## config.mk

```make
export PLATFORM = asap7
export DESIGN_NAME = fb_rect_writer
export DESIGN_NICKNAME = d
export VERILOG_FILES = /design/src/rtl/veggie_pkg.sv /design/src/rtl/fb_rect_clip.sv /design/src/rtl/fb_rect_writer.sv
export SDC_FILE = /design/constraint.sdc
export NUM_CORES = 1
export LEC_CHECK = 0
export BUFFER_PORTS_ARGS = -buffer_cell BUFx2_ASAP7_75t_R
export CAP_MARGIN = 20
export CORE_MARGIN = 1
export CORE_UTILIZATION = 50
export CORNER = TC
export CTS_CLUSTER_DIAMETER = 5
export DETAILED_ROUTE_END_ITERATION = 6
export GPL_ROUTABILITY_DRIVEN = 0
export GPL_TIMING_DRIVEN = 0
export PLACE_DENSITY_LB_ADDON = 0.15
export SLEW_MARGIN = 30
export SYNTH_ARGS = -nofsm -noshare
export SYNTH_HDL_FRONTEND = slang
export SYNTH_HIERARCHICAL = 1
export SYNTH_MINIMUM_KEEP_SIZE = 0
export SYNTH_SLANG_ARGS = --single-unit
```

## constraint.sdc

```tcl
# times in ps, capacitances in fF
create_clock -name Clk -period 1057 [get_ports Clk]
set_input_delay 0 -clock Clk [delete_from_list [all_inputs] [get_ports Clk]]
set_output_delay 0 -clock Clk [all_outputs]
set_load 1 [all_outputs]
```

## src/rtl/veggie_pkg.sv

```systemverilog
// veggie_pkg: shared frame-buffer geometry, pixel type and draw-engine enums
package veggie_pkg;
  localparam int H_RES = 640;
  localparam int V_RES = 480;
  localparam int FB_ADDR_W = 19;
  localparam int FB_PIXELS = H_RES * V_RES;
  typedef logic [7:0] pixel_t;
  typedef enum logic {FILL_RECT, CLEAR} draw_op_e;
  typedef enum logic [2:0] {IDLE, LOAD, WAIT_VB, WRITE, DONE} wr_state_e;
endpackage

```

## src/rtl/fb_rect_clip.sv

```systemverilog
// fb_rect_clip: clips a draw command to the screen and derives the first row's base address
module fb_rect_clip #(
  parameter int H_RES = 640,
  parameter int V_RES = 480,
  parameter int ADDR_W = 19
) (
  input  logic              op_i,
  input  logic [9:0]        x_i,
  input  logic [9:0]        y_i,
  input  logic [9:0]        w_i,
  input  logic [9:0]        h_i,
  output logic [9:0]        x0_o,
  output logic [9:0]        y0_o,
  output logic [10:0]       x1_o,
  output logic [10:0]       y1_o,
  output logic              empty_o,
  output logic [ADDR_W-1:0] row_base_o
);
  import veggie_pkg::*;
  logic clr;
  logic [10:0] xe, ye;
  assign clr = draw_op_e'(op_i) == CLEAR;
  assign xe = {1'b0, x_i} + {1'b0, w_i};
  assign ye = {1'b0, y_i} + {1'b0, h_i};
  assign x0_o = clr ? '0 : x_i;
  assign y0_o = clr ? '0 : y_i;
  assign x1_o = clr || xe > 11'(H_RES) ? 11'(H_RES) : xe;
  assign y1_o = clr || ye > 11'(V_RES) ? 11'(V_RES) : ye;
  assign empty_o = !clr && ({1'b0, x_i} >= 11'(H_RES) || {1'b0, y_i} >= 11'(V_RES) || w_i == '0 || h_i == '0);
  // y*640 as y*512 + y*128, no multiplier
  assign row_base_o = (ADDR_W'(y0_o) << 9) + (ADDR_W'(y0_o) << 7);
endmodule

```

## src/rtl/fb_rect_writer.sv

```systemverilog
// fb_rect_writer: streams one frame-buffer pixel write per clock for rectangle fills and full clears
module fb_rect_writer #(
  parameter int H_RES = 640,
  parameter int V_RES = 480,
  parameter int ADDR_W = 19,
  parameter bit SYNC_TO_VBLANK = 1'b0
) (
  input  logic              Clk,
  input  logic              reset,
  input  logic              cmd_valid,
  output logic              cmd_ready,
  input  logic              cmd_op,
  input  logic [9:0]        cmd_x,
  input  logic [9:0]        cmd_y,
  input  logic [9:0]        cmd_w,
  input  logic [9:0]        cmd_h,
  input  logic [7:0]        cmd_color,
  input  logic              vblank,
  output logic [ADDR_W-1:0] wr_addr,
  output logic [7:0]        wr_data,
  output logic              wr_en,
  output logic              busy,
  output logic              done
);
  import veggie_pkg::*;
  wr_state_e state_q, state_d;
  logic op_q;
  logic [9:0] x_q, y_q, w_q, h_q, x0_q, col_q, row_q, x0, y0;
  logic [10:0] x1_q, y1_q, x1, y1;
  logic [ADDR_W-1:0] row_base_q, row_base, wr_addr_q;
  pixel_t color_q, wr_data_q;
  logic wr_en_q, done_q, empty, col_end, last;
  fb_rect_clip #(.H_RES(H_RES), .V_RES(V_RES), .ADDR_W(ADDR_W)) u_clip (
    .op_i(op_q), .x_i(x_q), .y_i(y_q), .w_i(w_q), .h_i(h_q),
    .x0_o(x0), .y0_o(y0), .x1_o(x1), .y1_o(y1), .empty_o(empty), .row_base_o(row_base)
  );
  assign col_end = {1'b0, col_q} + 11'd1 == x1_q;
  assign last = col_end && {1'b0, row_q} + 11'd1 == y1_q;
  always_ff @(posedge Clk) begin
    if (reset) state_q <= IDLE;
    else state_q <= state_d;
  end
  always_comb begin
    state_d = state_q;
    case (state_q)
      IDLE:    state_d = cmd_valid ? LOAD : IDLE;
      LOAD:    state_d = empty ? DONE : (SYNC_TO_VBLANK ? WAIT_VB : WRITE);
      WAIT_VB: state_d = vblank ? WRITE : WAIT_VB;
      WRITE:   state_d = last ? DONE : WRITE;
      default: state_d = IDLE;
    endcase
  end
  always_comb begin
    cmd_ready = state_q == IDLE;
    busy = state_q != IDLE;
  end
  always_ff @(posedge Clk) begin
    if (state_q == IDLE && cmd_valid) begin
      op_q <= cmd_op;
      x_q <= cmd_x;
      y_q <= cmd_y;
      w_q <= cmd_w;
      h_q <= cmd_h;
      color_q <= cmd_color;
    end
    if (state_q == LOAD) begin
      x0_q <= x0;
      x1_q <= x1;
      y1_q <= y1;
      col_q <= x0;
      row_q <= y0;
      row_base_q <= row_base;
    end else if (state_q == WRITE) begin
      col_q <= col_end ? x0_q : col_q + 10'd1;
      if (col_end) begin
        row_q <= row_q + 10'd1;
        row_base_q <= row_base_q + ADDR_W'(H_RES);
      end
    end
  end
  always_ff @(posedge Clk) begin
    if (reset) begin
      wr_en_q <= 1'b0;
      wr_addr_q <= '0;
      wr_data_q <= '0;
      done_q <= 1'b0;
    end else begin
      wr_en_q <= state_q == WRITE;
      done_q <= state_q == DONE;
      if (state_q == WRITE) begin
        wr_addr_q <= row_base_q + ADDR_W'(col_q);
        wr_data_q <= color_q;
      end
    end
  end
  assign wr_en = wr_en_q;
  assign wr_addr = wr_addr_q;
  assign wr_data = wr_data_q;
  assign done = done_q;
endmodule
```

## asap7_excerpts/config.mk

```make
# From asap7/config.mk (excerpt)
# A value set with ?= is a default, which the design's own settings replace.
export DONT_USE_CELLS          = *x1p*_ASAP7* *xp*_ASAP7*
export DONT_USE_CELLS          += SDF* ICG*
export PLACE_DENSITY ?= 0.60
export MIN_ROUTING_LAYER       ?= M2
export MIN_CLK_ROUTING_LAYER   ?= M4
export MAX_ROUTING_LAYER       ?= M7
```

## asap7_excerpts/tech.lef

```lef
# From asap7/lef/asap7_tech_1x_201209.lef (excerpt)
LAYER M2
  TYPE ROUTING ;
  DIRECTION HORIZONTAL ;
  WIDTH 0.018 ;
  PITCH 0.045 0.036 ;
END M2
LAYER M3
  TYPE ROUTING ;
  DIRECTION VERTICAL ;
  PITCH 0.036 ;
  WIDTH 0.018 ;
END M3
LAYER M4
  TYPE ROUTING ;
  DIRECTION HORIZONTAL ;
  PITCH 0.048 ;
  WIDTH 0.024 ;
END M4
LAYER M5
  TYPE ROUTING ;
  DIRECTION VERTICAL ;
  PITCH 0.048 ;
  WIDTH 0.024 ;
END M5
LAYER M6
  TYPE ROUTING ;
  DIRECTION HORIZONTAL ;
  PITCH 0.064 ;
  WIDTH 0.032 ;
END M6
LAYER M7
  TYPE ROUTING ;
  DIRECTION VERTICAL ;
  PITCH 0.064 ;
  WIDTH 0.032 ;
  TYPE ROUTING ;
  DIRECTION VERTICAL ;
END M7
# From asap7/lef/asap7sc7p5t_28_R_1x_220121a.lef (excerpt)
SITE asap7sc7p5t
  CLASS CORE ;
  SIZE 0.054 BY 0.270 ;
END asap7sc7p5t
```

## asap7_excerpts/setRC.tcl

```tcl
# From asap7/setRC.tcl (excerpt)
# Resistance in kohm and capacitance in fF, per um of wire. Final timing uses extracted values instead.
set_layer_rc -layer M2 -resistance 4.62311E-02 -capacitance 1.84542E-01
set_layer_rc -layer M3 -resistance 3.63251E-02 -capacitance 1.53955E-01
set_layer_rc -layer M4 -resistance 2.03083E-02 -capacitance 1.89434E-01
set_layer_rc -layer M5 -resistance 1.93005E-02 -capacitance 1.71593E-01
set_layer_rc -layer M6 -resistance 1.18619E-02 -capacitance 1.76146E-01
set_layer_rc -layer M7 -resistance 1.25311E-02 -capacitance 1.47030E-01
set_wire_rc -signal -resistance 3.23151E-02 -capacitance 1.73323E-01
set_wire_rc -clock -resistance 5.13971E-02 -capacitance 1.44549E-01
```

## asap7_excerpts/cells.lib

```liberty
/* Excerpt of the cell library that the flow read, with its values unchanged. Cells: for some kinds
   of gate, the type with the most instances after synthesis of the first run. Some cells of the
   worst setup path after synthesis of the first run are included. Delay tables are given for some
   arcs of that path, cut to the rows and columns near its slews and loads. Where several tables fit
   an arc's edges, the slowest sets its delay; tables that set no delay on this path are left out.
   Further tables are examples, with their first few index points only. Units and nominal
   conditions, the same in each file, are given once. Everything else is left out. */
/* asap7/lib/NLDM/asap7sc7p5t_AO_RVT_TT_nldm_211120.lib.gz */
library (asap7sc7p5t_AO_RVT_TT_nldm_211120) {
  delay_model : table_lookup;
  capacitive_load_unit (1,ff);
  leakage_power_unit : "1pW";
  time_unit : "1ps";
  voltage_unit : "1V";
  input_threshold_pct_fall : 50;
  input_threshold_pct_rise : 50;
  nom_temperature : 25;
  nom_voltage : 0.7;
  output_threshold_pct_fall : 50;
  output_threshold_pct_rise : 50;
  slew_lower_threshold_pct_fall : 10;
  slew_lower_threshold_pct_rise : 10;
  slew_upper_threshold_pct_fall : 90;
  slew_upper_threshold_pct_rise : 90;
  operating_conditions (PVT_0P7V_25C) {
    process : 1;
    temperature : 25;
    voltage : 0.7;
  }
  lu_table_template (delay_template_7x7_x1) {
    variable_1 : input_net_transition;
    variable_2 : total_output_net_capacitance;
  }
  cell (AO21x1_ASAP7_75t_R) {
    area : 0.08748;
    leakage_power () {
      value : 121.333;
    }
    pin (Y) {
      direction : output;
      function : "(A1 * A2) + (B)";
      timing () {
        related_pin : "B";
        timing_sense : positive_unate;
        timing_type : combinational;
        when : "(!A1 * A2)";
        cell_rise (delay_template_7x7_x1) {
          index_1 ("5, 10");
          index_2 ("0.72, 1.44");
          values ( \
            "13.7514, 16.8361", \
            "15.5146, 18.6053" \
          );
        }
      }
    }
    pin (A1) {
      direction : input;
      capacitance : 0.556025;
    }
    pin (A2) {
      direction : input;
      capacitance : 0.57002;
    }
    pin (B) {
      direction : input;
      capacitance : 0.570737;
    }
  }
}
/* asap7/lib/NLDM/asap7sc7p5t_INVBUF_RVT_TT_nldm_220122.lib.gz */
library (asap7sc7p5t_INVBUF_RVT_TT_nldm_211120) {
  cell (BUFx2_ASAP7_75t_R) {
    area : 0.0729;
    leakage_power () {
      value : 136.426;
    }
    pin (Y) {
      direction : output;
      function : "A";
    }
    pin (A) {
      direction : input;
      capacitance : 0.534279;
    }
  }
  cell (INVx1_ASAP7_75t_R) {
    area : 0.04374;
    leakage_power () {
      value : 51.1588;
    }
    pin (Y) {
      direction : output;
      function : "!A";
    }
    pin (A) {
      direction : input;
      capacitance : 0.619928;
    }
  }
}
/* asap7/lib/NLDM/asap7sc7p5t_SEQ_RVT_TT_nldm_220123.lib */
library (asap7sc7p5t_SEQ_RVT_TT_nldm_220123) {
  lu_table_template (delay_template_7x7) {
    variable_1 : input_net_transition;
    variable_2 : total_output_net_capacitance;
  }
  power_lut_template (passive_power_template_7x1) {
    variable_1 : input_transition_time;
  }
  cell (DFFHQNx1_ASAP7_75t_R) {
    area : 0.2916;
    leakage_power () {
      value : 229.737;
    }
    pin (QN) {
      direction : output;
      function : "IQN";
      timing () {
        related_pin : "CLK";
        timing_sense : non_unate;
        timing_type : rising_edge;
        cell_rise (delay_template_7x7) {
          index_1 ("5, 10, 20");
          index_2 ("1.44, 2.88");
          values ( \
            "51.7585, 59.6949", \
            "53.4897, 61.4278", \
            "56.7494, 64.6866" \
          );
        }
      }
    }
    pin (CLK) {
      direction : input;
      capacitance : 0.474736;
      internal_power () {
        when : "(!D * !QN)";
        fall_power (passive_power_template_7x1) {
          index_1 ("5, 10, 20");
          values ( \
            "0.573837, 0.570405, 0.564506" \
          );
        }
      }
    }
    pin (D) {
      direction : input;
      capacitance : 0.558822;
    }
    ff (IQN,IQNN) {
      clocked_on : "CLK";
      next_state : "!D";
    }
  }
}
/* asap7/lib/NLDM/asap7sc7p5t_SIMPLE_RVT_TT_nldm_211120.lib.gz */
library (asap7sc7p5t_SIMPLE_RVT_TT_nldm_211120) {
  lu_table_template (delay_template_7x7_x1) {
    variable_1 : input_net_transition;
    variable_2 : total_output_net_capacitance;
  }
  cell (AND3x2_ASAP7_75t_R) {
    area : 0.10206;
    pin (Y) {
      direction : output;
      function : "(A * B * C)";
      timing () {
        related_pin : "C";
        timing_sense : positive_unate;
        timing_type : combinational;
        cell_rise (delay_template_7x7_x1) {
          index_1 ("5, 10, 20");
          index_2 ("1.44, 2.88");
          values ( \
            "28.4728, 32.6831", \
            "29.4697, 33.7003", \
            "31.2282, 35.4503" \
          );
        }
      }
    }
    pin (A) {
      direction : input;
      capacitance : 0.590458;
    }
    pin (B) {
      direction : input;
      capacitance : 0.550805;
    }
    pin (C) {
      direction : input;
      capacitance : 0.584114;
    }
  }
  cell (NOR2x1_ASAP7_75t_R) {
    area : 0.08748;
    leakage_power () {
      value : 82.0628;
    }
    pin (Y) {
      direction : output;
      function : "(!A * !B)";
    }
    pin (A) {
      direction : input;
      capacitance : 1.00136;
    }
    pin (B) {
      direction : input;
      capacitance : 1.01718;
    }
  }
  cell (OR3x1_ASAP7_75t_R) {
    area : 0.08748;
    pin (Y) {
      direction : output;
      function : "(A) + (B) + (C)";
      timing () {
        related_pin : "A";
        timing_sense : positive_unate;
        timing_type : combinational;
        cell_rise (delay_template_7x7_x1) {
          index_1 ("20, 40, 80");
          index_2 ("0.72, 1.44, 2.88");
          values ( \
            "17.8554, 20.9173, 26.7486", \
            "21.6362, 24.7738, 30.6284", \
            "26.5362, 29.7214, 35.622" \
          );
        }
      }
    }
    pin (A) {
      direction : input;
      capacitance : 0.591509;
    }
    pin (B) {
      direction : input;
      capacitance : 0.553062;
    }
    pin (C) {
      direction : input;
      capacitance : 0.553348;
    }
  }
}
```

## Cells and area after synthesis of the first run, for the excerpt's cell types

Instances and area:

| cell type | count | total area (µm²) |
|---|---|---|
| DFFHQNx1 | 152 | 44.323 |
| AO21x1 | 142 | 12.422 |
| INVx1 | 141 | 6.167 |
| NOR2x1 | 96 | 8.398 |
| BUFx2 | 64 | 4.666 |
| OR3x1 | 33 | 2.887 |
| AND3x2 | 3 | 0.306 |
| types not in the excerpt (40) | 471 | 55.827 |
| all cells | 1102 | 134.996 |

## Slew, load and delay along the worst setup path after synthesis of the first run

No wires, ideal clock.

- Path type: reg-to-reg
- Launch clock arrival: 0.0 ps

Arc by arc:

| cell type | pins | edges | input slew (ps) | output load (fF) | cell delay (ps) | output arrival (ps) |
|---|---|---|---|---|---|---|
| DFFHQNx1 | CLK->QN | rise->rise | 0.0 | 1.58 | 50.8 | 50.8 |
| INVx1 | A->Y | rise->fall | 26.0 | 1.20 | 13.5 | 64.3 |
| BUFx6f | A->Y | fall->fall | 14.5 | 5.83 | 21.6 | 85.9 |
| NAND2x1 | A->Y | fall->rise | 11.4 | 1.49 | 15.9 | 101.8 |
| FAx1 | CI->CON | rise->fall | 20.2 | 2.45 | 29.2 | 131.0 |
| MAJx2 | C->Y | fall->fall | 44.2 | 0.96 | 36.5 | 167.5 |
| MAJx2 | C->Y | fall->fall | 10.7 | 2.42 | 31.3 | 198.8 |
| MAJx2 | C->Y | fall->fall | 15.7 | 0.96 | 29.2 | 228.0 |
| MAJx2 | C->Y | fall->fall | 10.9 | 2.48 | 31.6 | 259.6 |
| MAJx3 | C->Y | fall->fall | 15.9 | 0.96 | 32.9 | 292.5 |
| MAJx2 | C->Y | fall->fall | 11.7 | 1.49 | 29.4 | 321.8 |
| FAx1 | CI->SN | fall->rise | 12.7 | 1.58 | 52.1 | 373.9 |
| OR3x1 | A->Y | rise->rise | 57.6 | 1.06 | 25.3 | 399.2 |
| OA31x2 | A3->Y | rise->rise | 13.7 | 2.69 | 30.9 | 430.1 |
| AND3x2 | C->Y | rise->rise | 19.2 | 0.48 | 28.3 | 458.4 |
| AND2x2 | A->Y | rise->rise | 10.4 | 0.56 | 18.7 | 477.1 |
| AO21x1 | B->Y | rise->rise | 8.5 | 0.56 | 14.3 | 491.4 |

- Data arrival time: 491.4 ps
- Data required time: 1037.0 ps
- Slack: 545.5 ps

==> results of run 1 <==
power by group through the flow:
stage | combinational (mW) | clock (mW) | sequential, mW
final | 0.825 | 0.161 | 0.365
after global routing | 0.864 | 0.166 | 0.370
after CTS | 0.821 | 0.161 | 0.364
after detailed placement | 0.772 | 0 | 0.371
after global placement | 0.768 | 0 | 0.371
after floorplan | 0.684 | 0 | 0.363
stage by stage:
stage / cells / util, % / setup WS, ps / area, um2
floorplan: 1111 / - / 545.5 / 135.4
global placement: 1314 / 54.68 / 518.9 / 144.9
detailed placement: 1314 / 54.68 / 515.2 / 144.9
CTS: 1594 / 63.84 / 507.9 / 169.2
global route: 1595 / 63.87 / 490.9 / 169.3
finish: 1595 / 63.87 / 507.4 / 169.3
area by class of cell:
class	count	area, um2	area share (%)
tap	120	3.499	2.067
timing repair buffer	332	24.20	14.30
tie	10	0.4374	0.2584
clock buffer	18	3.572	2.110
inverter	142	6.226	3.678
sequential	152	44.32	26.18
clock inverter	14	2.624	1.550
buffer	82	6.853	4.048
multi-input combinational	725	77.55	45.81
registers in the layout, summed over array words and instances (netlist names), 10 cells and up:
register / flops
col_q: 10
h_q: 10
row_base_q: 19
row_q: 10
w_q: 10
wr_addr: 19
x0_q: 10
x1_q: 11
x_q: 10
y1_q: 11
y_q: 10
kinds of logic (layout without fill, tap and decap cells):
kind of cell    after synthesis  count (layout)  synth area share [%]
compound gates              283             283                 22.43
xor+xnor                     68              68                 8.122
fa+ha+maj                    38              38                 4.137
buf+inv                     224             588                 9.688
flops                       152             152                 32.83
other cells                   1              10               0.03240
simple gates                336             336                 22.76
critical path: cells and delay by family, from the launching register on:
| family | cells | cell delay (ps) |
|---|---|---|
| buf+inv | 2 | 57 |
| compound gates | 2 | 51 |
| simple gates | 3 | 84 |
| fa+ha+maj | 8 | 287 |
| flops | 1 | 58 |
placed cells by master (no fill, tap or decap), types with 4 or more instances in the layout:
master	synthesis	routed
OA211x2_ASAP7_75t_R	29	29
AND5x1_ASAP7_75t_R	4	4
XNOR2x1_ASAP7_75t_R	4	4
TIELOx1_ASAP7_75t_R	1	10
NAND2x1_ASAP7_75t_R	49	49
XNOR2x2_ASAP7_75t_R	44	44
AOI211x1_ASAP7_75t_R	4	4
XOR2x2_ASAP7_75t_R	20	20
AO22x2_ASAP7_75t_R	4	4
AND3x1_ASAP7_75t_R	29	29
FAx1_ASAP7_75t_R	8	8
OR2x2_ASAP7_75t_R	20	20
AO21x1_ASAP7_75t_R	142	142
OAI21x1_ASAP7_75t_R	19	19
OR3x1_ASAP7_75t_R	33	33
NOR2x1_ASAP7_75t_R	96	96
AND4x1_ASAP7_75t_R	14	14
MAJx2_ASAP7_75t_R	29	29
INVx1_ASAP7_75t_R	141	141
OA21x2_ASAP7_75t_R	25	25
OA31x2_ASAP7_75t_R	4	4
AO221x1_ASAP7_75t_R	7	7
OR5x1_ASAP7_75t_R	4	4
BUFx10_ASAP7_75t_R	0	17
AO32x1_ASAP7_75t_R	13	13
BUFx3_ASAP7_75t_R	7	7
AO22x1_ASAP7_75t_R	9	9
DFFHQNx1_ASAP7_75t_R	152	152
AND2x2_ASAP7_75t_R	61	61
BUFx2_ASAP7_75t_R	64	396
AOI21x1_ASAP7_75t_R	14	14
OR4x1_ASAP7_75t_R	15	15
BUFx6f_ASAP7_75t_R	10	10
layer usage:
layer  wire (um)  part of all wire, %  vias up  track usage, %
M2          1229                   38     5833           26.56
M1             -                    -     4357               -
M3          1642                   51      584           24.54
M7             0                    0        -               0
M6             0                    0        0               0
M5            77                  2.4        0           2.497
M4           271                  8.4       74           2.395
path summary, 6_finish.rpt:
path                                        start                        to  slack (ps)  depth (start not counted)
worst max-delay path             y_q[1]$_DFFE_PP_         y1_q[1]$_DFFE_PP_         507                         15
worst min-delay path                        reset  wr_addr[13]$_SDFFE_PP0P_           3                          6
worst max register to register   y_q[1]$_DFFE_PP_         y1_q[1]$_DFFE_PP_         507                         15
worst min register to register  x0_q[8]$_DFFE_PP_         x0_q[8]$_DFFE_PP_          54                          1
cells in the mapped netlist, drive strengths merged (4+ instances only):
cell	n
MAJ	30
FA	8
AND4	15
OAI21	19
AO221	7
DFFHQN	152
AND5	5
OA21	25
OR4	15
INV	142
AND2	61
AOI21	14
AND3	32
OR3	33
BUF	82
XNOR2	48
AO21	143
OR2	21
AO22	13
OA211	29
NAND2	49
XOR2	20
OR5	4
AOI211	4
OA31	4
AO32	13
NOR2	96
timing repair:
action                                 CTS  global route
setup buffers                            0             0
hold buffers                           248             1
endpoints found under the hold margin   62             1
==> reports/qor.log, run 1 <==
qor: outcome.outcome completed
qor: critical_path.cp_data_arrival_time 628 ps
qor: sta.setup-tns-final 0 ps
qor: sta.drv_slew 0
qor: power_and_ir_drop.p_int 0.8096 mW
qor: sta.hold_ws 2.513 ps
qor: cts.cts_made_buffers 17
qor: power_and_ir_drop.p_per_area 7982 mW/mm2
qor: cells_and_area.filler_cell_count 1305
qor: cts.htreeDepth 4
qor: logic_synthesis.synth.lib_cells_used.distinct 47
qor: sta.rsz_0062_raised_after_global_routing false
qor: cells_and_area.num_antenna_cells 0
qor: min_path.min-delay-path-class primary input to flip-flop
qor: sta.final.min_clock_period 549.6 ps
qor: logic_synthesis.yosys_warnings 33
qor: global_route.global_route.usage.total 11.55%
qor: cells_and_area.drive_gt1_share 47.32%
qor: critical_path.critical-path-slowest-cell FAx1_ASAP7_75t_R
qor: floorplan.initial_core_util 50.93%
qor: global_route.first_pass_grt_wire_length 5.090 mm
qor: cells_and_area.design.final.nets 1523
qor: route.drt_first_iter_violations 219
qor: floorplan.rows 60
qor: route.routed_wirelength 3.220 mm
qor: route.detailedRoute.firstPassIterationCount 4
qor: sta.timing.slew.headroom 61.19%
qor: sta.maximum_frequency_from_static_timing_analysis 1.820 GHz
qor: power_and_ir_drop.power_leakage 147.1 nW
qor: critical_path.cell_mode_on_critical_path MAJx2_ASAP7_75t_R
qor: power_and_ir_drop.power.ir.vdd_worst 3.053 mV
qor: cells_and_area.layout-area-overhead-vs-synth 25.40%
qor: route.drt-vias-per-instance 6.801
qor: power_and_ir_drop.totalPowerFinal 1.351 mW
qor: power_and_ir_drop.p_switching 0.5415 mW
qor: sta.finalSetupViolCount 0
qor: global_route.pin_count_of_the_biggest_net_entering_global_routing 17
qor: logic_synthesis.most_area_consuming_cells_after_synthesis DFFHQNx1_ASAP7_75t_R (33%), AO21x1_ASAP7_75t_R (9.2%), NOR2x1_ASAP7_75t_R (6.2%)
qor: placement.port_buffers 83
qor: critical_path.timing.critical_path.fanout_max 6
qor: critical_path.setup.worst_path.class flip-flop to flip-flop
qor: logic_synthesis.syn-mean-instance-area 0.1225 um2
qor: flow_run.maxCapViolCount 0
qor: route.remaining_drc_errors 0
qor: critical_path.cp_cell_sequence INVx1, INVx1, FAx1, MAJx2, MAJx2, MAJx2, MAJx2, MAJx3, MAJx2, FAx1, OR3x1, OA31x2, AND2x2, AND2x2, AO21x1
qor: critical_path.worst_setup_path_end_kind flip-flop
qor: logic_synthesis.yosys_register_bits 152
qor: cts.cts_tree done
qor: cts.post_cts_resized 0
qor: logic_synthesis.yosys.area.top_type DFFHQNx1_ASAP7_75t_R
qor: power_and_ir_drop.power.share.sequential 27.0%
qor: cts.clock_sink_count 152
qor: route.routedWlPerCell 2.019 um
qor: sta.min_period_over_period 51.99%
qor: floorplan.chipHeight 18.43 um
qor: logic_synthesis.synth_sequential_area_ratio 32.83%
qor: cts.cts.clk_slew.worst_paths 18 ps
qor: cts.clock_latency 87 ps
qor: floorplan.design.portCount 84
qor: power_and_ir_drop.clock_power_share 11.9%
qor: logic_synthesis.synthArstFlopShare 0%
qor: logic_synthesis.netlist_area_before_placement 135.0 um2
qor: critical_path.worst_ep_required_time 1136 ps
qor: critical_path.cp_slowest_stage_delay 60 ps
qor: power_and_ir_drop.power.switching_fraction 40.07%
qor: floorplan.die_w 18.43 um
qor: route.antenna_violating_nets_post_route 0
qor: sta.final.setup_skew 7.794 ps
qor: placement.place.detailed.hpwl 2.192 mm
qor: logic_synthesis.yosys_most_used_dff DFFHQNx1_ASAP7_75t_R
qor: cts.cts-root-buf BUFx4_ASAP7_75t_R
qor: logic_synthesis.yosysTopAreaCellShare 32.83%
qor: global_route.grt_overflow 0
qor: sta.hold_viol_final 0
qor: route.num_vias 10850
qor: logic_synthesis.syn-instance-count 1102
qor: power_and_ir_drop.pwr-share-comb 61.1%
qor: floorplan.fp.coreArea 265.1 um2
qor: sta.tightest_slew 124.2 ps
qor: critical_path.critPathLaunchType flip-flop
qor: cts.clock_tree_buf_depth 2
qor: global_route.first_global_vias 10130
qor: floorplan.dieArea 339.7 um2
(Power assumes the default switching activity.)
==> inputs of run 2 (changes only) <==
Clock period 1057 ps to 550 ps, I/O delays scaled along.
==> reports/qor.log, run 2 (synthesis results as in run 1) <==
qor: outcome.outcome completed
qor: floorplan.die_w 18.43 um [unchanged]
qor: critical_path.timing.reg2reg.setup_slack 13 ps [-494 ps]
qor: cells_and_area.drive_gt1_share 47.53% [+0.21 points]
qor: sta.hold_viol_final 0 [unchanged]
qor: cts.clock_tree_buf_depth 2 [unchanged]
qor: critical_path.setup.worst_path.class flip-flop to flip-flop
qor: placement.port_buffers 83 [unchanged]
qor: power_and_ir_drop.power.switching_fraction 39.95% [-0.12 points]
qor: critical_path.timing.critical_path.fanout_max 7 [+1]
qor: cts.cts_made_buffers 17 [unchanged]
qor: route.drt_first_iter_violations 219 [unchanged]
qor: cells_and_area.area_of_the_multi_input_gates 77.55 um2 [unchanged]
qor: power_and_ir_drop.p_switching 1.045 mW [+93%]
qor: sta.timing.slew.headroom 75.74% [+15 points]
qor: route.routed_wirelength 3.219 mm [about the same]
qor: cells_and_area.design.final.nets 1527 [+0.26%]
qor: power_and_ir_drop.power.ir.vdd_worst 5.855 mV [+92%]
qor: global_route.pin_count_of_the_biggest_net_entering_global_routing 17 [unchanged]
qor: critical_path.worstReg2RegEnd y1_q[1]$_DFFE_PP_
qor: route.routedWlPerCell 2.013 um [-0.28%]
qor: sta.setup-tns-final 0 ps [unchanged]
qor: power_and_ir_drop.pwr-share-comb 61.4% [+0.3 points]
qor: critical_path.cp_data_arrival_time 616 ps [-13 ps]
qor: critical_path.ff2ff_path_depth 16 [+1]
qor: placement.numPlacedInstances 1314 [unchanged]
qor: cts.cts_tree done
qor: sta.final.setup_skew 7.722 ps [-0.07184 ps]
qor: global_route.grt_overflow 0 [unchanged]
qor: cells_and_area.mostFrequentLayoutCells BUFx2_ASAP7_75t_R (396), DFFHQNx1_ASAP7_75t_R (152), AO21x1_ASAP7_75t_R (142), INVx1_ASAP7_75t_R (140), NOR2x1_ASAP7_75t_R (96)
qor: route.detailedRoute.firstPassIterationCount 4 [unchanged]
qor: flow_run.maxCapViolCount 0 [unchanged]
qor: global_route.global_route.usage.total 11.55% [unchanged]
qor: critical_path.cell_mode_on_critical_path MAJx2_ASAP7_75t_R
qor: cts.cts.clk_slew.worst_paths 17 ps [about the same]
qor: global_route.first_pass_grt_wire_length 5.090 mm [unchanged]
qor: critical_path.worst_setup_path_end_kind flip-flop
qor: sta.drv_slew 0 [unchanged]
qor: power_and_ir_drop.p_per_area 15420 mW/mm2 [+93%]
qor: critical_path.critical-path-slowest-cell DFFHQNx1_ASAP7_75t_R
qor: floorplan.initial_core_util 50.93% [unchanged]
qor: critical_path.cp_slowest_stage_delay 59 ps [about the same]
qor: critical_path.worst_ep_required_time 629 ps [-507 ps]
qor: sta.maximum_frequency_from_static_timing_analysis 1.863 GHz [+2.4%]
qor: min_path.worst_hold_path.num_cells 6 [unchanged]
qor: min_path.min-delay-path-class primary input to flip-flop
qor: power_and_ir_drop.power_leakage 147.6 nW [+0.32%]
qor: floorplan.design.portCount 84 [unchanged]
qor: cells_and_area.filler_cell_count 1311 [+0.46%]
qor: floorplan.rows 60 [unchanged]
qor: critical_path.destination_of_the_critical_timing_path y1_q[1]$_DFFE_PP_
qor: global_route.first_global_vias 10130 [unchanged]
qor: cts.cts-root-buf BUFx4_ASAP7_75t_R
qor: route.antenna_violating_nets_post_route 0 [unchanged]
qor: cts.clock_latency 87 ps [about the same]
qor: cells_and_area.layout-area-overhead-vs-synth 25.67%
qor: critical_path.critPathLaunchType flip-flop
qor: route.num_vias 10800 [-0.44%]
qor: sta.finalSetupViolCount 0 [unchanged]
qor: power_and_ir_drop.clock_power_share 11.8% [about the same]
qor: cts.htreeDepth 4 [unchanged]
qor: critical_path.critPathLaunch y_q[0]$_DFFE_PP_
qor: cells_and_area.fin_cells 1599 [+0.25%]
qor: placement.place.detailed.hpwl 2.192 mm [unchanged]
qor: power_and_ir_drop.power.share.sequential 26.8% [-0.2 points]
qor: cts.clock_sink_count 152 [unchanged]
qor: sta.min_period_over_period 97.60% [+46 points]
qor: critical_path.r2r_start y_q[0]$_DFFE_PP_
qor: critical_path.cp_cell_sequence INVx1, BUFx6f, NAND2x1, FAx1, MAJx2, MAJx2, MAJx2, MAJx2, MAJx3, MAJx2, FAx1, OR3x1, OA31x2, AND2x2, AND2x2, AO21x1
qor: floorplan.fp.coreArea 265.1 um2 [unchanged]
qor: sta.final.min_clock_period 536.8 ps [-12.77 ps]
qor: cells_and_area.num_antenna_cells 0 [unchanged]
qor: route.remaining_drc_errors 0 [unchanged]
qor: floorplan.chipHeight 18.43 um [unchanged]
qor: sta.rsz_0062_raised_after_global_routing false
qor: route.drt-vias-per-instance 6.754 [-0.69%]
qor: power_and_ir_drop.p_int 1.571 mW [+94%]
qor: cells_and_area.final_common_cell BUFx2_ASAP7_75t_R
qor: sta.tightest_slew 77.62 ps [-46.56 ps]
qor: floorplan.dieArea 339.7 um2 [unchanged]
qor: cells_and_area.ff_latch_area 44.32 um2 [unchanged]
qor: power_and_ir_drop.totalPowerFinal 2.616 mW [+94%]
==> run 2: power groups by stage <==
stage	Clock, mW	Sequential [mW]	Combinational (mW)
final	0.308	0.702	1.61
after global routing	0.320	0.711	1.68
after CTS	0.309	0.700	1.58
after detailed placement	0	0.712	1.48
after global placement	0	0.712	1.48
after floorplan	0	0.697	1.31
==> run 2: worst max-delay path: cells and delay by family, from the launching register on <==
kind,cells,cell delay (ps)
AO/OA/AOI/OAI,2,51
adder cells (fa/ha/maj),8,275
buffers and inverters,2,38
flip-flops,1,59
AND/OR/NAND/NOR,4,102
==> run 2: repair_timing <==
| item | in CTS | in global routing |
|---|---|---|
| endpoints found under the hold margin | 62 | 1 |
| gates resized for setup | 0 | 1 |
| endpoints found under the setup margin | 0 | 7 |
| hold buffers | 248 | 1 |
| setup buffers | 0 | 4 |
==> run 2: stage by stage <==
| stage | setup WS (ps) | hold slack, ps | instance area, um2 | util [%] |
|---|---|---|---|---|
| after global routing | 3.643 | 1.570 | 169.7 | 64.00 |
| after CTS | 0.8548 | 0.05737 | 169.2 | 63.84 |
| after detailed placement | 8.173 | 24.99 | 144.9 | 54.68 |
| final | 13.21 | 3.429 | 169.7 | 64.00 |
| after floorplan | 38.54 | 8.200 | 135.4 | - |
| after global placement | 11.87 | 24.81 | 144.9 | 54.68 |
==> run 2: how the worst min path moves through the flow <==
stage | slack, ps | endpoint | from
after floorplan | 8 | color_q[6]$_DFFE_PP_ | cmd_color[6]
after global placement | 25 | w_q[0]$_DFFE_PP_ | cmd_w[0]
after detailed placement | 25 | w_q[0]$_DFFE_PP_ | cmd_w[0]
after CTS | 0.06 | color_q[0]$_DFFE_PP_ | cmd_color[0]
after global routing | 2 | x_q[3]$_DFFE_PP_ | cmd_x[3]
final | 3 | x_q[3]$_DFFE_PP_ | cmd_x[3]
==> run 2: area by class of cell <==
class / count / area share (%)
tie: 10 / 0.2578
clock inverter: 14 / 1.547
timing repair buffer: 336 / 14.47
buffer: 82 / 4.039
clock buffer: 18 / 2.106
multi-input combinational: 725 / 45.71
tap: 120 / 2.063
sequential: 152 / 26.13
inverter: 142 / 3.678
==> run 2: layer usage <==
layer | vias to the layer above | wire length [um] | share of wire, % | global-route usage, %
M1 | 4365 | - | - | -
M2 | 5803 | 1249 | 39 | 26.56
M3 | 558 | 1640 | 51 | 24.54
M4 | 74 | 250 | 7.8 | 2.395
M5 | 0 | 78 | 2.4 | 2.497
M6 | 0 | 0 | 0 | 0
M7 | - | 0 | 0 | 0
==> inputs of run 3 (changes only) <==
--- a/config.mk
+++ b/config.mk
@@ -19,5 +19,3 @@
 export SYNTH_ARGS = -nofsm -noshare
 export SYNTH_HDL_FRONTEND = slang
-export SYNTH_HIERARCHICAL = 1
-export SYNTH_MINIMUM_KEEP_SIZE = 0
 export SYNTH_SLANG_ARGS = --single-unit
==> constraint.sdc (replaced) <==
# times in ps, capacitances in fF
create_clock -name Clk -period 550 [get_ports Clk]
set_input_delay 27.5 -clock Clk [delete_from_list [all_inputs] [get_ports Clk]]
set_output_delay 27.5 -clock Clk [all_outputs]
set_load 1 [all_outputs]
==> reports/qor.log, run 3 <==
qor: logic_synthesis.syn-mean-instance-area 0.1307 um2 [+6.7%]
qor: logic_synthesis.synthArstFlopShare 0% [unchanged]
qor: sta.maximum_frequency_from_static_timing_analysis 2.180 GHz [+17%]
qor: cts.clock_tree_buf_depth 2 [unchanged]
qor: route.num_vias 9071 [-16%]
qor: cells_and_area.layout-area-overhead-vs-synth 21.82%
qor: floorplan.rows 57 [-5.0%]
qor: logic_synthesis.most_area_consuming_cells_after_synthesis DFFHQNx1_ASAP7_75t_R (34%), XNOR2x2_ASAP7_75t_R (8.0%), AO21x1_ASAP7_75t_R (6.3%)
qor: floorplan.initial_core_util 51.16% [+0.23 points]
qor: sta.drv_slew 0 [unchanged]
qor: critical_path.timing.reg2reg.setup_slack 91 ps [+78 ps]
qor: floorplan.chipHeight 17.68 um [-4.1%]
qor: cells_and_area.final_area 149.7 um2 [-12%]
qor: route.drt-m2-wl 1.120 mm [-10%]
qor: logic_synthesis.netlist_top_cells_count DFFHQNx1_ASAP7_75t_R (145), AO21x1_ASAP7_75t_R (89), NOR2x1_ASAP7_75t_R (79)
qor: critical_path.cp_cell_sequence BUFx3, NOR3x1, AND5x1, XNOR2x2, OR4x1, OR4x2, OR4x1, XOR2x2, OA21x2
qor: critical_path.worst_setup_path_end_kind flip-flop
qor: sta.min_period_over_period 83.42% [-14 points]
qor: logic_synthesis.yosys.area.top_type DFFHQNx1_ASAP7_75t_R
qor: route.drt-vias-per-instance 6.872 [+1.7%]
qor: logic_synthesis.synth.most_common_cell DFFHQNx1_ASAP7_75t_R
qor: cells_and_area.design.final.nets 1250 [-18%]
qor: logic_synthesis.synthesized_area_fraction_occupied_by_adder_cells 2.267% [-1.9 points]
qor: sta.finalSetupViolCount 0 [unchanged]
qor: logic_synthesis.yosys_register_bits 145 [-4.6%]
qor: flow_run.maxCapViolCount 0 [unchanged]
qor: cts.cts-root-buf BUFx4_ASAP7_75t_R
qor: logic_synthesis.yosysTopAreaCellShare 34.41% [+1.6 points]
qor: global_route.grt_overflow 0 [unchanged]
qor: critical_path.timing.critical_path.fanout_max 8 [+1]
qor: global_route.first_pass_grt_wire_length 4.113 mm [-19%]
qor: route.remaining_drc_errors 0 [unchanged]
qor: global_route.first_global_vias 8459 [-16%]
qor: cts.cts_made_buffers 17 [unchanged]
qor: critical_path.cp_top_family simple AND/OR/NAND/NOR gates
qor: cts.post-cts-setup-buffers 0 [unchanged]
qor: logic_synthesis.synth_compound_gate_area_share 21.83% [-0.60 points]
qor: critical_path.cp_slowest_stage_delay 66 ps [+7 ps]
qor: cells_and_area.final_common_cell BUFx2_ASAP7_75t_R
qor: logic_synthesis.syn-num-nets 997
qor: placement.place.detailed.hpwl 1.860 mm [-15%]
qor: sta.setup-tns-final 0 ps [unchanged]
qor: logic_synthesis.synth_sequential_area_ratio 34.41% [+1.6 points]
qor: critical_path.critical-path-slowest-cell AND5x1_ASAP7_75t_R
qor: placement.place_area 132.2 um2 [-8.8%]
qor: route.m3WireLength 1.221 mm [-26%]
qor: floorplan.die_w 17.68 um [-4.1%]
qor: critical_path.cell_mode_on_critical_path OR4x1_ASAP7_75t_R
qor: cells_and_area.postLayoutCoreUtil 62.32% [-1.7 points]
qor: power_and_ir_drop.power_leakage 130.0 nW [-12%]
qor: global_route.pin_count_of_the_biggest_net_entering_global_routing 17 [unchanged]
qor: logic_synthesis.post_synth_xor_area_fraction 12.44% [+4.3 points]
qor: cts.htreeDepth 4 [unchanged]
qor: cts.cts_hold_repair.buffers 151 [-39%]
qor: sta.timing.slew.headroom 69.73% [-6.0 points]
qor: floorplan.design.portCount 84 [unchanged]
qor: route.m4WireLength 180 um [-28%]
qor: power_and_ir_drop.power.ir.vdd_worst 3.880 mV [-34%]
qor: cells_and_area.largest_register_ff_count 19
qor: route.detailedRoute.firstPassIterationCount 4 [unchanged]
qor: placement.port_buffers 83 [unchanged]
qor: critical_path.setup.worst_path.class flip-flop to flip-flop
qor: cts.cts_tree done
qor: sta.rsz_0062_raised_after_global_routing false
qor: logic_synthesis.netlist_area_before_placement 122.9 um2 [-9.0%]
qor: logic_synthesis.synth.lib_cells_used.distinct 42 [-11%]
qor: global_route.global_route.usage.total 9.974% [-1.6 points]
qor: sta.tightest_slew 96.87 ps [+19.25 ps]
qor: critical_path.cp_data_arrival_time 528 ps [-87 ps]
qor: route.antenna_violating_nets_post_route 0 [unchanged]
qor: power_and_ir_drop.p_per_area 14790 mW/mm2 [-4.1%]
qor: sta.final.min_clock_period 458.8 ps [-77.99 ps]
qor: cts.clock_latency 87 ps [about the same]
qor: cells_and_area.mostFrequentLayoutCells BUFx2_ASAP7_75t_R (301), DFFHQNx1_ASAP7_75t_R (145), AO21x1_ASAP7_75t_R (89), NOR2x1_ASAP7_75t_R (79), INVx1_ASAP7_75t_R (78)
qor: logic_synthesis.main_combinational_cell_family_by_area_after_synthesis compound AO/OA/AOI/OAI gates
qor: logic_synthesis.syn-instance-count 940 [-15%]
qor: sta.hold_ws 3.279 ps [-0.1501 ps]
qor: route.routed_wirelength 2.560 mm [-20%]
qor: critical_path.worst_ep_required_time 619 ps [-9 ps]
qor: critical_path.cp_num_buf_inv 1 [-1]
qor: logic_synthesis.synthSimpleGateAreaFrac 21.47% [-1.3 points]
qor: route.routedWlPerCell 1.939 um [-3.7%]
qor: power_and_ir_drop.totalPowerFinal 2.214 mW [-15%]
qor: floorplan.dieArea 312.4 um2 [-8.0%]
qor: cts.clock_sink_count 145 [-4.6%]
qor: cells_and_area.drive_gt1_share 46.85% [-0.68 points]
qor: sta.hold_viol_final 0 [unchanged]
qor: floorplan.fp.coreArea 240.2 um2 [-9.4%]
qor: critical_path.critPathLaunchType flip-flop
qor: min_path.min-delay-path-class primary input to flip-flop
qor: sta.final.setup_skew 7.872 ps [+0.1504 ps]
qor: cts.cts.clk_slew.worst_paths 18 ps [about the same]
qor: route.drt_first_iter_violations 154 [-30%]
qor: cells_and_area.num_antenna_cells 0 [unchanged]
qor: logic_synthesis.yosys_warnings 1 [-97%]
qor: cts.post_cts_resized 0 [unchanged]
qor: logic_synthesis.yosys_most_used_dff DFFHQNx1_ASAP7_75t_R
qor: outcome.outcome completed
[run 3: path summary, 6_finish.rpt]
check,start,end,cells past startpoint
worst max-delay path,col_q[0]$_DFFE_PP_,row_base_q[18]$_DFFE_PP_,9
worst max register to register,col_q[0]$_DFFE_PP_,row_base_q[18]$_DFFE_PP_,9
worst min register to register,x0_q[5]$_DFFE_PP_,x0_q[5]$_DFFE_PP_,1
worst min-delay path,vblank,state_q[0]$_SDFF_PP0_,5
[run 3: per-layer routing]
metal	track usage, %	part of all wire, %	vias to the layer above
M5	1.844	1.4	0
M3	19.71	48	396
M7	0	0	-
M2	24.14	44	4921
M4	2.805	7.0	36
M6	0	0	0
M1	-	-	3718
[run 3: power by group]
part | internal (mW) | switching (mW)
sequential | 0.529 | 0.113
clock | 0.186 | 0.147
combinational | 0.657 | 0.582
[run 3: cell type report]
type / instances / area, um2
Clock inverter: 12 / 1.983
Buffer: 77 / 5.905
Timing Repair Buffer: 234 / 17.06
Tap cell: 114 / 3.324
Fill cell: 1255 / 90.50
Inverter: 78 / 3.412
Multi-Input combinational cell: 640 / 71.27
Clock buffer: 20 / 4.447
Sequential cell: 145 / 42.28
[run 3: kinds of logic after synthesis]
group,count (synthesis)
flops,145
buf+inv,155
xor+xnor,95
fa+ha+maj,19
simple gates,287
compound gates,239
[run 3: through the flow]
stage / setup slack, ps / std cells
after floorplan: 122.0 / 940
after global placement: 96.33 / 1137
after detailed placement: 95.96 / 1137
after CTS: 93.13 / 1320
after global routing: 78.72 / 1320
final: 91.20 / 1320
[run 3: worst reg2reg max path, delay by kind of cell, from the launching register on]
kind | cells | stage delay, ps
XOR/XNOR | 2 | 82
flip-flops | 1 | 49
AO/OA/AOI/OAI | 1 | 20
buffers and inverters | 1 | 29
AND/OR/NAND/NOR | 5 | 263
